`config.mk`:
```
export PLATFORM = ihp-sg13g2
export DESIGN_NAME = imem_loader
export DESIGN_NICKNAME = d
export VERILOG_FILES = /design/src/rtl/imem_loader.sv
export SDC_FILE = /design/constraint.sdc
export NUM_CORES = 1
export LEC_CHECK = 0
export ABC_AREA = 0
export BUFFER_PORTS_ARGS = -buffer_cell sg13g2_buf_2
export CAP_MARGIN = 25
export CELL_PAD_IN_SITES_DETAIL_PLACEMENT = 1
export CELL_PAD_IN_SITES_GLOBAL_PLACEMENT = 1
export CORE_MARGIN = 20
export CORE_UTILIZATION = 44
export CTS_CLUSTER_SIZE = 5
export DETAILED_ROUTE_END_ITERATION = 8
export PLACE_DENSITY = 0.84
export SLEW_MARGIN = 20
export SYNTH_ARGS = -nofsm -noshare
export SYNTH_HDL_FRONTEND = slang
export SYNTH_SLANG_ARGS = --single-unit
export TNS_END_PERCENT = 1
```
`constraint.sdc`:
```
create_clock -name clk -period 1.9 [get_ports clk]
set_clock_uncertainty 0.05 [all_clocks]
set_input_delay 0.38 -clock clk [delete_from_list [all_inputs] [get_ports clk]]
set_output_delay 0.38 -clock clk [all_outputs]
set_load 0.03 [all_outputs]
```
`src/rtl/imem_loader.sv`:
```
// Boot-time loader: takes a 4-byte big-endian length header plus payload over
// valid/ready and writes the payload bytes to instruction memory from BASE_ADDR.
module imem_loader #(
    parameter int unsigned ADDR_W    = 10,
    parameter logic [31:0] BASE_ADDR = 32'h0000_0000
) (
    input  logic        clk,
    input  logic        rst,
    input  logic        start,
    input  logic        in_valid,
    input  logic [7:0]  in_data,
    output logic        in_ready,
    output logic        mem_we,
    output logic [31:0] mem_addr,
    output logic [7:0]  mem_wdata,
    output logic        busy,
    output logic        done,
    output logic        error,
    output logic        cpu_hold,
    output logic [7:0]  checksum
);

    localparam int unsigned CNT_W = ADDR_W + 1;
    localparam logic [31:0] DEPTH = 32'(1) << ADDR_W;
    localparam logic [31:0] CAP   = DEPTH - BASE_ADDR;

    typedef enum logic [2:0] {
        S_IDLE,
        S_HDR,
        S_LOAD,
        S_FLUSH,
        S_DONE,
        S_ERR
    } state_e;

    state_e             state_q, state_d;
    logic [1:0]         hdr_cnt_q, hdr_cnt_d;
    logic [31:0]        len_q, len_d;
    logic [CNT_W-1:0]   cnt_q, cnt_d;
    logic [7:0]         csum_q, csum_d;
    logic               we_q, we_d;
    logic [31:0]        addr_q, addr_d;
    logic [7:0]         wdata_q, wdata_d;
    logic               ready_q, ready_d;
    logic               busy_q, busy_d;
    logic               done_q, done_d;
    logic               error_q, error_d;
    logic               hold_q, hold_d;

    logic               accept;
    logic [31:0]        len_shift;

    assign accept    = in_valid && ready_q;
    assign len_shift = {len_q[23:0], in_data};

    // State and output registers
    always_ff @(posedge clk) begin
        if (rst) begin
            state_q   <= S_IDLE;
            hdr_cnt_q <= 2'd0;
            len_q     <= 32'd0;
            cnt_q     <= '0;
            csum_q    <= 8'd0;
            we_q      <= 1'b0;
            addr_q    <= 32'd0;
            wdata_q   <= 8'd0;
            ready_q   <= 1'b0;
            busy_q    <= 1'b0;
            done_q    <= 1'b0;
            error_q   <= 1'b0;
            hold_q    <= 1'b0;
        end else begin
            state_q   <= state_d;
            hdr_cnt_q <= hdr_cnt_d;
            len_q     <= len_d;
            cnt_q     <= cnt_d;
            csum_q    <= csum_d;
            we_q      <= we_d;
            addr_q    <= addr_d;
            wdata_q   <= wdata_d;
            ready_q   <= ready_d;
            busy_q    <= busy_d;
            done_q    <= done_d;
            error_q   <= error_d;
            hold_q    <= hold_d;
        end
    end

    // Next-state, datapath and registered-output decode
    always_comb begin
        state_d   = state_q;
        hdr_cnt_d = hdr_cnt_q;
        len_d     = len_q;
        cnt_d     = cnt_q;
        csum_d    = csum_q;
        we_d      = 1'b0;
        addr_d    = addr_q;
        wdata_d   = wdata_q;

        case (state_q)
            S_IDLE, S_DONE, S_ERR: begin
                if (start) begin
                    state_d   = S_HDR;
                    hdr_cnt_d = 2'd0;
                    cnt_d     = '0;
                    csum_d    = 8'd0;
                end
            end
            S_HDR: begin
                if (accept) begin
                    len_d     = len_shift;
                    hdr_cnt_d = hdr_cnt_q + 2'd1;
                    if (hdr_cnt_q == 2'd3) begin
                        if (len_shift == 32'd0)     state_d = S_DONE;
                        else if (len_shift > CAP)   state_d = S_ERR;
                        else                        state_d = S_LOAD;
                    end
                end
            end
            S_LOAD: begin
                if (accept) begin
                    we_d    = 1'b1;
                    addr_d  = BASE_ADDR + 32'(cnt_q);
                    wdata_d = in_data;
                    csum_d  = csum_q + in_data;
                    cnt_d   = cnt_q + CNT_W'(1);
                    if (32'(cnt_q) + 32'd1 == len_q) state_d = S_FLUSH;
                end
            end
            S_FLUSH: state_d = S_DONE;
            default: state_d = S_IDLE;
        endcase

        // Status outputs are a pure function of the state being entered
        ready_d = (state_d == S_HDR) || (state_d == S_LOAD);
        busy_d  = ready_d || (state_d == S_FLUSH);
        done_d  = (state_d == S_DONE);
        error_d = (state_d == S_ERR);
        hold_d  = busy_d || error_d;
    end

    assign in_ready  = ready_q;
    assign mem_we    = we_q;
    assign mem_addr  = addr_q;
    assign mem_wdata = wdata_q;
    assign busy      = busy_q;
    assign done      = done_q;
    assign error     = error_q;
    assign cpu_hold  = hold_q;
    assign checksum  = csum_q;

endmodule

```
`ihp-sg13g2_excerpts/config.mk`:
```
# Some lines of ihp-sg13g2/config.mk
# The design's config.mk overrides what is set with ?=.
export DONT_USE_CELLS += \
sg13g2_lgcp_1 \
sg13g2_sighold \
sg13g2_slgcp_1 \
sg13g2_dfrbp_2
export CORE_MARGIN ?= 17.5
export PLACE_DENSITY ?= 0.65
export MIN_ROUTING_LAYER    ?= Metal2
export MAX_ROUTING_LAYER    ?= Metal5
```
`ihp-sg13g2_excerpts/tech.lef`:
```
# Some lines of ihp-sg13g2/lef/sg13g2_tech.lef
LAYER Metal1
  TYPE ROUTING ;
  DIRECTION HORIZONTAL ;
  PITCH 0.42 ;
  WIDTH 0.16 ;
END Metal1
LAYER Metal2
  TYPE ROUTING ;
  DIRECTION VERTICAL ;
  PITCH 0.48 ;
  WIDTH 0.20 ;
END Metal2
LAYER Metal3
  TYPE ROUTING ;
  DIRECTION HORIZONTAL ;
  PITCH 0.42 ;
  WIDTH 0.20 ;
END Metal3
LAYER Metal4
  TYPE ROUTING ;
  DIRECTION VERTICAL ;
  PITCH 0.48 ;
  WIDTH 0.20 ;
END Metal4
LAYER Metal5
  TYPE ROUTING ;
  DIRECTION HORIZONTAL ;
  PITCH 0.42 ;
  WIDTH 0.20 ;
END Metal5
# Some lines of ihp-sg13g2/lef/sg13g2_stdcell.lef
SITE CoreSite
  CLASS CORE ;
  SIZE 0.48 BY 3.78 ;
END CoreSite
```
`ihp-sg13g2_excerpts/setRC.tcl`:
```
# Some lines of ihp-sg13g2/setRC.tcl
# Resistance in kohm and capacitance in pF, per um of wire. Final timing uses extracted values instead.
set_layer_rc -layer Metal2 -resistance 2.53519E-03 -capacitance 1.69121E-04
set_layer_rc -layer Metal3 -resistance 1.54329E-03 -capacitance 1.82832E-04
set_layer_rc -layer Metal4 -resistance 6.31424E-04 -capacitance 1.66454E-04
set_layer_rc -layer Metal5 -resistance 6.84051E-04 -capacitance 8.57431E-05
set_wire_rc -signal -resistance 2.07259E-03 -capacitance 1.73072E-04
set_wire_rc -clock -resistance 2.48603E-03 -capacitance 1.44812E-04
```
`ihp-sg13g2_excerpts/cells.lib`:
```
/* Excerpt of the cell library that the flow read, with its values unchanged. Cells: for some kinds
   of gate, the type with the most total area after synthesis. It also covers part of the worst
   setup path after synthesis. Delay tables are given for some arcs of that path, cut to the rows
   and columns near its slews and loads. Where several tables fit an arc's edges, the slowest sets
   its delay; tables that set no delay on this path are left out. Everything else is left out. */
/* ihp-sg13g2/lib/sg13g2_stdcell_typ_1p20V_25C.lib */
library (sg13g2_stdcell_typ_1p20V_25C) {
  delay_model : table_lookup;
  capacitive_load_unit (1,pf);
  leakage_power_unit : "1pW";
  time_unit : "1ns";
  voltage_unit : "1V";
  nom_temperature : 25;
  nom_voltage : 1.2;
  operating_conditions (sg13g2_stdcell_typ_1p20V_25C) {
    process : 1;
    temperature : 25;
    voltage : 1.2;
  }
  lu_table_template (TIMING_DELAY_7x7ds1) {
    variable_1 : input_net_transition;
    variable_2 : total_output_net_capacitance;
  }
  cell (sg13g2_a21oi_1) {
    area : 9.072;
    cell_leakage_power : 114.477;
    pin (Y) {
      direction : "output";
      function : "!((A1*A2)+B1)";
      max_capacitance : 0.3;
    }
    pin (A1) {
      direction : "input";
      capacitance : 0.00301392;
      rise_capacitance : 0.00298592;
      fall_capacitance : 0.00304192;
    }
    pin (A2) {
      direction : "input";
      capacitance : 0.00304949;
      rise_capacitance : 0.00309582;
      fall_capacitance : 0.00300316;
    }
    pin (B1) {
      direction : "input";
      capacitance : 0.00287829;
      rise_capacitance : 0.0029488;
      fall_capacitance : 0.00280779;
    }
  }
  cell (sg13g2_a221oi_1) {
    area : 14.5152;
    pin (Y) {
      direction : "output";
      function : "!((A1*A2)+(B1*B2)+C1)";
      max_capacitance : 0.3;
      timing () {
        related_pin : "B1";
        timing_sense : negative_unate;
        timing_type : combinational;
        when : "(A1 * !A2 * B2 * !C1)";
        cell_rise (TIMING_DELAY_7x7ds1) {
          index_1 ("0.0186, 0.0966");
          index_2 ("0.001, 0.0234");
          values ( \
            "0.0954356, 0.296232", \
            "0.122105, 0.32595" \
          );
        }
      }
    }
    pin (A1) {
      direction : "input";
      capacitance : 0.00296655;
      rise_capacitance : 0.00294125;
      fall_capacitance : 0.00299185;
    }
    pin (A2) {
      direction : "input";
      capacitance : 0.00300247;
      rise_capacitance : 0.00305076;
      fall_capacitance : 0.00295419;
    }
    pin (B1) {
      direction : "input";
      capacitance : 0.00292453;
      rise_capacitance : 0.00291621;
      fall_capacitance : 0.00293285;
    }
    pin (B2) {
      direction : "input";
      capacitance : 0.00302059;
      rise_capacitance : 0.00308525;
      fall_capacitance : 0.00295594;
    }
    pin (C1) {
      direction : "input";
      capacitance : 0.0028559;
      rise_capacitance : 0.00293337;
      fall_capacitance : 0.00277843;
    }
  }
  cell (sg13g2_a22oi_1) {
    area : 10.8486;
    pin (Y) {
      direction : "output";
      function : "!((A1*A2)+(B1*B2))";
      max_capacitance : 0.3;
      timing () {
        related_pin : "B1";
        timing_sense : negative_unate;
        timing_type : combinational;
        when : "(A1 * !A2)";
        cell_rise (TIMING_DELAY_7x7ds1) {
          index_1 ("0.0186, 0.0966");
          index_2 ("0.001, 0.0234");
          values ( \
            "0.0570122, 0.189285", \
            "0.0875936, 0.225227" \
          );
        }
      }
    }
    pin (A1) {
      direction : "input";
      capacitance : 0.00310361;
      rise_capacitance : 0.00308057;
      fall_capacitance : 0.00312665;
    }
    pin (A2) {
      direction : "input";
      capacitance : 0.00309569;
      rise_capacitance : 0.00314706;
      fall_capacitance : 0.00304433;
    }
    pin (B1) {
      direction : "input";
      capacitance : 0.00303787;
      rise_capacitance : 0.00317505;
      fall_capacitance : 0.0029007;
    }
    pin (B2) {
      direction : "input";
      capacitance : 0.00301539;
      rise_capacitance : 0.00307879;
      fall_capacitance : 0.002952;
    }
  }
  cell (sg13g2_buf_2) {
    area : 9.072;
    pin (X) {
      direction : "output";
      function : "A";
      max_capacitance : 0.6;
      timing () {
        related_pin : "A";
        timing_sense : positive_unate;
        timing_type : combinational;
        cell_fall (TIMING_DELAY_7x7ds1) {
          index_1 ("0.0186, 0.0966");
          index_2 ("0.001, 0.0468, 0.078");
          values ( \
            "0.0610477, 0.122568, 0.157706", \
            "0.0973287, 0.160149, 0.195372" \
          );
        }
      }
    }
    pin (A) {
      direction : "input";
      capacitance : 0.00261926;
      rise_capacitance : 0.002663;
      fall_capacitance : 0.00257552;
    }
  }
  cell (sg13g2_dfrbpq_1) {
    area : 48.9888;
    cell_leakage_power : 510.516;
    pin (Q) {
      direction : "output";
      function : "IQ";
      max_capacitance : 0.3;
    }
    pin (CLK) {
      direction : "input";
      capacitance : 0.00276968;
      rise_capacitance : 0.00296935;
      fall_capacitance : 0.00253673;
    }
    pin (D) {
      direction : "input";
      capacitance : 0.00141962;
      rise_capacitance : 0.00140953;
      fall_capacitance : 0.00142972;
    }
    pin (RESET_B) {
      direction : "input";
      capacitance : 0.00508666;
      rise_capacitance : 0.00509659;
      fall_capacitance : 0.00507838;
    }
    ff (IQ,IQN) {
      clear : "RESET_B'";
      clocked_on : "CLK";
      next_state : "D";
    }
  }
  cell (sg13g2_nand2_1) {
    area : 7.2576;
    cell_leakage_power : 81.2456;
    pin (Y) {
      direction : "output";
      function : "!(A*B)";
      max_capacitance : 0.3;
    }
    pin (A) {
      direction : "input";
      capacitance : 0.00288593;
      rise_capacitance : 0.00292764;
      fall_capacitance : 0.00284422;
    }
    pin (B) {
      direction : "input";
      capacitance : 0.00297812;
      rise_capacitance : 0.00309603;
      fall_capacitance : 0.0028602;
    }
  }
  cell (sg13g2_o21ai_1) {
    area : 9.072;
    pin (Y) {
      direction : "output";
      function : "!((A1+A2)*B1)";
      max_capacitance : 0.3;
      timing () {
        related_pin : "A1";
        timing_sense : negative_unate;
        timing_type : combinational;
        cell_fall (TIMING_DELAY_7x7ds1) {
          index_1 ("0.0186, 0.0966, 0.174");
          index_2 ("0.001, 0.0234");
          values ( \
            "0.0463427, 0.141384", \
            "0.0732122, 0.176555", \
            "0.089886, 0.206298" \
          );
        }
      }
    }
    pin (A1) {
      direction : "input";
      capacitance : 0.00337155;
      rise_capacitance : 0.00346418;
      fall_capacitance : 0.00327892;
    }
    pin (A2) {
      direction : "input";
      capacitance : 0.0033406;
      rise_capacitance : 0.00352754;
      fall_capacitance : 0.00315366;
    }
    pin (B1) {
      direction : "input";
      capacitance : 0.00320963;
      rise_capacitance : 0.00329962;
      fall_capacitance : 0.00311964;
    }
  }
  cell (sg13g2_or2_1) {
    area : 9.072;
    pin (X) {
      direction : "output";
      function : "(A+B)";
      max_capacitance : 0.3;
      timing () {
        related_pin : "B";
        timing_sense : positive_unate;
        timing_type : combinational;
        cell_rise (TIMING_DELAY_7x7ds1) {
          index_1 ("0.0966, 0.174, 0.3294");
          index_2 ("0.001, 0.0234");
          values ( \
            "0.0863646, 0.152687", \
            "0.107793, 0.174958", \
            "0.137422, 0.208057" \
          );
        }
      }
    }
    pin (A) {
      direction : "input";
      capacitance : 0.00246875;
      rise_capacitance : 0.0024593;
      fall_capacitance : 0.00247819;
    }
    pin (B) {
      direction : "input";
      capacitance : 0.00229712;
      rise_capacitance : 0.00234896;
      fall_capacitance : 0.00224527;
    }
  }
}
```
## Yosys cells after proc, flatten, opt, wreduce, memory -nomap -nowiden

Index checks and enable logic that the tools add are counted.
W data, S select, Z words.

| cells by class | value |
|---|---|
| add/subtract/negate cells | 4 |
| magnitude comparators | 1 |
| equality and inequality tests | 15 |
| muxes and demuxes | 18 |
| bitwise operators | 1 |
| reductions and logical operators | 14 |

Operators with widths:

| cell | number |
|---|---|
| $eq A12 B32 Y1 | 1 |
| $gt A32 B11 Y1 const B | 1 |
| $logic_not A32 Y1 | 1 |
| $mux W11 | 2 |
| $pmux W11 S2 | 1 |
| $mux W3 | 7 |
| $mux W8 | 2 |
| $pmux W8 S2 | 1 |
| $add A11 B1 Y12 const B | 1 |
| $eq A3 B2 Y1 const B | 4 |
| $eq A3 B3 Y1 const B | 4 |
| $pmux W3 S4 | 1 |
| $add A11 B1 Y11 const B | 1 |
| $add A8 B8 Y8 | 1 |
| $eq A3 B1 Y1 const B | 2 |
| $ne A2 B2 Y1 const B | 3 |
| $reduce_and A3 Y1 | 2 |
| $mux W2 | 2 |
| $pmux W2 S2 | 1 |
| $reduce_and A2 Y1 | 2 |
| $reduce_bool A2 Y1 | 2 |
| $logic_not A3 Y1 | 1 |
| $logic_or A1 B1 Y1 | 3 |
| $reduce_or A3 Y1 | 1 |
| 6 further kinds | 6 |

| word-level totals | value |
|---|---|
| flip-flop bits (word level) | 81 |
| input port bits | 12 |
| output and inout port bits | 54 |
| logic and storage cells | 66 |

## Logic depth before layout (Yosys ltp)

| logic depth | value |
|---|---|
| depth after elaboration | 10 |
| depth in mapped cells | 11 |
| mapped depth without buffers | 8 |

## Worst setup path before layout

OpenSTA, ideal clock, no wires.

| timing path | value |
|---|---|
| kind | input-to-reg |
| start point | in in_data[1] |
| end point | reg csum_q[7], in the netlist checksum[7] |
| setup time | 0.121 ns |
| arrival time | 1.462 ns |
| required time | 1.729 ns |
| setup slack | 0.267 ns |
| stages on the path | 9 |
| buffers on the path | 1 |
| cell sequence | buf_2 > a22oi_1 > o21ai_1 > a22oi_1 > o21ai_1 > a221oi_1 > or2_1 > a221oi_1 > or3_1 |

| between the ends | value |
|---|---|
| longest elaborated chain between the ends | 3 |

Ends and longest elaborated chain:

| element | RTL line | text |
|---|---|---|
| from (decl) | 11 | `input logic [7:0] in_data,` |
| $add A8 B8 Y8 | 125 | `csum_d = csum_q + in_data;` |
| $mux W8 | 121 | `if (accept) begin` |
| $pmux W8 S2 | 100 | `case (state_q)` |
| to (signal assigned) | 77 | `csum_q <= csum_d;` |
| to (decl) | 40 | `logic [7:0] csum_q, csum_d;` |

No other way between the ends. The select of a mux whose other input is x is not followed.
A chain may end at the register's enable or synchronous reset.

## Worst setup path in the final report

| timing path | value |
|---|---|
| start point | reg cnt_q[0] |
| end point | reg ready_q, in the netlist in_ready |

| between the ends | value |
|---|---|
| longest elaborated chain between the ends | 7 |
| elaborated cells on any way between the ends | 8 |
| those cells by class | 1 x add/sub; 3 x eq/ne; 3 x mux; 1 x reduce/logical |

Ends and longest elaborated chain:

| element | RTL line | text |
|---|---|---|
| from (decl) | 39 | `logic [CNT_W-1:0] cnt_q, cnt_d;` |
| from (signal assigned) | 76 | `cnt_q <= cnt_d;` |
| $add A11 B1 Y12 * | 127 | `if (32'(cnt_q) + 32'd1 == len_q) state_d = S_FLUSH;` |
| $eq A12 B32 Y1 * | 127 |  |
| $mux W3 * | 127 |  |
| $mux W3 * | 121 |  |
| $pmux W3 S4 * | 100 |  |
| $eq A3 B1 Y1 / $eq A3 B2 Y1 (equally long branches) | 135 | `ready_d = (state_d == S_HDR) \|\| (state_d == S_LOAD);` |
| $logic_or A1 B1 Y1 * | 135 |  |
| to (signal assigned) | 81 | `ready_q <= ready_d;` |
| to (decl) | 44 | `logic ready_q, ready_d;` |

Mark *: on every way between the ends. The rest lies on a longest branch, timed or not.

## Use of the excerpt's cells after synthesis

Cells by type:

| cell type | number | area (µm²) |
|---|---|---|
| dfrbpq_1 | 81 | 3968.1 |
| nand2_1 | 116 | 841.9 |
| a21oi_1 | 76 | 689.5 |
| o21ai_1 | 26 | 235.9 |
| a22oi_1 | 7 | 75.9 |
| buf_2 | 5 | 45.4 |
| or2_1 | 5 | 45.4 |
| a221oi_1 | 2 | 29.0 |
| types not in the excerpt (25) | 215 | 2014.0 |
| all cells | 533 | 7945.0 |

## Worst setup path after synthesis, arc by arc

OpenSTA, ideal clock, no wires.

| launch | value |
|---|---|
| kind | input-to-reg |
| arrival at the input port | 0.3800 ns |

Arc by arc:

| cell type | arc | edge in and out | input transition (ns) | load (pF) | arc delay (ns) | arrival at the output (ns) |
|---|---|---|---|---|---|---|
| buf_2 | A to X | fall to fall | 0.0000 | 0.0230 | 0.0818 | 0.4618 |
| a22oi_1 | B1 to Y | fall to rise | 0.0472 | 0.0105 | 0.1249 | 0.5867 |
| o21ai_1 | A2 to Y | rise to fall | 0.1337 | 0.0089 | 0.1087 | 0.6953 |
| a22oi_1 | B1 to Y | fall to rise | 0.0742 | 0.0095 | 0.1304 | 0.8258 |
| o21ai_1 | A1 to Y | rise to fall | 0.1237 | 0.0059 | 0.1028 | 0.9286 |
| a221oi_1 | B1 to Y | fall to rise | 0.0650 | 0.0089 | 0.1825 | 1.1110 |
| or2_1 | B to X | rise to rise | 0.1844 | 0.0064 | 0.1259 | 1.2369 |
| a221oi_1 | A2 to Y | rise to fall | 0.0417 | 0.0026 | 0.0722 | 1.3091 |
| or3_1 | A to X | fall to fall | 0.0707 | 0.0014 | 0.1524 | 1.4616 |

| end of the path | value |
|---|---|
| arrival time | 1.4616 ns |
| required time | 1.7288 ns |
| setup slack | 0.2672 ns |

==> run_results.csv <==
group,metric,value,unit
floorplanning,std_cell_rows,34,
timing,post-route-min-period,1.721,ns
clocking,cts.sinks,81,
timing,fmax,581.0,MHz
clocking,clk_latency,0.33,ns
timing,tns,0,ns
timing,finalSetupViolCount,0,
floorplanning,initial_core_util,0.4616,
critical_path,end_kind,"register",
cells_and_area,final_cell_count_no_fill,687,
detailed_routing,wl_metal2,9.816,mm
global_route,gr-total-overflow,0,
critical_path,arrival,1.89,ns
timing,drv_fanout,1,
detailed_routing,vias,3838,
cells_and_area,drive_above_1_share,0.09316,
timing,max_slew.worst_pin.slew,0.4173,ns
global_route,grt_pass1_vias,4110,
synthesis,synth_cells,533,
synthesis,syn-cell-area,7945,um^2
cells_and_area,areaGrowthSynthToFinish,17.31,%
min_path,hold_class,"input port to register",
detailed_routing,vias_per_cell,5.587,
critical_path,critPathBufInv,0,
critical_path,path_class,"register to register",
run,max-cap-violations,0,
critical_path,crit_slowest_cell,"or4_1",
synthesis,ys_ff_latch,81,
detailed_routing,firstDrtPassIters,4,
power,p_leak,453.8,nW
global_route,grt_first_pass_wirelength,27.12,mm
critical_path,worst_setup_path_start_kind,"register",
detailed_routing,wl_metal3,6.828,mm
clocking,clkTransAtPathRegs,0.04,ns
power,power,3.613,mW
global_route,antenna_found_initial,0,
timing,slew_headroom,0.8336,
floorplanning,coreArea,17210,um^2
outcome,violations,"max-fanout violations",
timing,finalHoldViolCount,0,
timing,slew_viol_final,0,
critical_path,crit_path_max_fanout,8,
floorplanning,die_w,174.4,um
clocking,htreeDepth,4,
clocking,cts_tree,"done",
clocking,ctsResizeCount,0,
critical_path,crit_path_cell_trace,"and4_1 > nand4_1 > nor2_2 > xnor2_1 > mux2_1 > o21ai_1 > or4_1 > a21o_1",
clocking,ctsRootBufferMaster,"buf_4",
floorplanning,fp.dieH,174.4,um
placement,dp.cells,655,
placement,place_congestion,0.5122,
detailed_routing,antenna_left,0,
clocking,ctsHoldBuffers,0,
cells_and_area,fin_nets,686,
timing,post-route-period-util,0.9059,
critical_path,worstPathRequired,2.07,ns
floorplanning,num_tap_cells,0,
clocking,cts_buffer_depth,2,
detailed_routing,metal4_wirelength,301,um
cells_and_area,num_antenna_cells,0,
critical_path,cp_top_family,"simple AND/OR/NAND/NOR gates",
synthesis,yosysSeqAreaShare,0.4994,
global_route,grt_max_degree,17,
placement,port_buffers,44,
detailed_routing,drc,0,
timing,hold_ws,0.2050,ns
synthesis,avgSynthCellArea,14.91,um^2
clocking,cts_buffers,17,
detailed_routing,wl_per_cell,24.67,um
clocking,cts_setup_buffers,0,
synthesis,synth.distinct_cells,33,
placement,dpl.hpwl,13.38,mm
detailed_routing,routed_wl,16.95,mm
timing,grt_setup_unrepaired,"false",
power,ir_drop,0.004994,V
critical_path,cpPeakStageDelay,0.27,ns
outcome,outcome,"complete, but fails checks",
power,p_per_area,387.6,nW/um^2
global_route,grt_util_all_layers,0.07681,
floorplanning,ioPinCount,66,
floorplanning,die_area,30410,um^2
synthesis,synth_warnings,1,
detailed_routing,first_iter_violations,194,
## cell type report
| type | instances | area [um^2] |
|---|---|---|
| clock buffer | 17 | 391.9 |
| clock inverter | 15 | 81.65 |
| fill | 1247 | 7891 |
| inverter | 13 | 70.76 |
| multi-input combinational | 371 | 3348 |
| sequential | 81 | 3968 |
| tie | 102 | 740.3 |
| timing repair buffer | 88 | 720.3 |
## registers in the layout (all words and copies together) (netlist names), 2 cells and up
register,flops
mem_wdata,8
mem_addr,11
state_q,3
cnt_q,11
len_q,32
hdr_cnt_q,2
checksum,8
## per-stage QoR
step | utilization | area, um^2 | setup WS, ns
4_1_cts | 0.5415 | 9321 | 0.1877
2_1_floorplan | - | 8671 | 0.2672
5_1_grt | 0.5415 | 9321 | 0.07868
3_3_place_gp | 0.5140 | 8847 | 0.1803
3_5_place_dp | 0.5140 | 8847 | 0.03091
6_report | 0.5415 | 9321 | 0.1788
## routing by layer
layer   share of wire  global-route usage
Metal3           0.40              0.1123
Metal4          0.018                   0
Metal2           0.58              0.2061
Metal5              0                   0
## placed cells by master (no fill, tap or decap), types with 9 or more instances in the layout
cell	instances
o21ai_1	26
nand2b_1	10
nand4_1	9
nor3_1	13
nand3_1	15
a21oi_1	76
buf_8	16
buf_1	43
inv_1	28
nor2_1	35
nor4_1	10
buf_2	45
tielo	21
tiehi	81
nand2_1	116
dfrbpq_1	81
## path summary, 6_finish.rpt
| kind | cells past startpoint | start | slack [ns] | to |
|---|---|---|---|---|
| worst max-delay path | 8 | cnt_q[0] | 0.18 | in_ready |
| worst min-delay path | 3 | in_data[2] | 0.20 | len_q[2] |
| worst max register to register | 8 | cnt_q[0] | 0.18 | in_ready |
| worst min register to register | 2 | mem_addr[4] | 0.25 | mem_addr[4] |
## power breakdown
group          internal [mW]  switching, mW  total (mW)
Clock                  0.658          0.475        1.13
Sequential              2.32        0.00592        2.32
Combinational         0.0334          0.123       0.156
## logic make-up after synthesis
logic type                after synthesis  synth area share
AOI/OAI and AO/OA                     115            0.1361
xor gates and xnor gates               15           0.02740
buffers and inverters                  79           0.07742
DFF                                    81            0.4994
muxes                                   5           0.01142
other                                   2          0.001827
and+or+nand+nor                       236            0.2464
## synthesized netlist by cell type
cell type | count | area, um^2
nor4_1 | 10 | 108.9
nand4_1 | 9 | 97.98
nand3_1 | 15 | 136.1
inv_1 | 13 | 70.76
tielo | 1 | 7.258
nor3_1 | 13 | 117.9
dfrbpq_1 | 81 | 3968
a221oi_1 | 2 | 29.03
and4_1 | 2 | 29.03
xnor2_1 | 8 | 116.1
or3_1 | 2 | 25.40
nor2_1 | 35 | 254.0
or4_1 | 1 | 14.52
buf_2 | 5 | 45.36
xor2_1 | 7 | 101.6
buf_4 | 1 | 14.52
nand2_1 | 116 | 841.9
buf_8 | 3 | 70.76
and2_1 | 6 | 54.43
buf_1 | 57 | 413.7
or2_1 | 5 | 45.36
a22oi_1 | 7 | 75.94
tiehi | 1 | 7.258
nor2_2 | 1 | 10.89
o21ai_1 | 26 | 235.9
mux2_1 | 5 | 90.72
a21o_1 | 4 | 50.80
nand3b_1 | 4 | 50.80
nand2_2 | 1 | 10.89
nor2b_1 | 2 | 18.14
nand2b_1 | 10 | 90.72
and3_1 | 4 | 50.80
a21oi_1 | 76 | 689.5
## tightest hold or removal path: stages
cell	delay, ns
buf_2	0.08
nand2_1	0.04
a21oi_1	0.05
(Power assumes the default switching activity.)
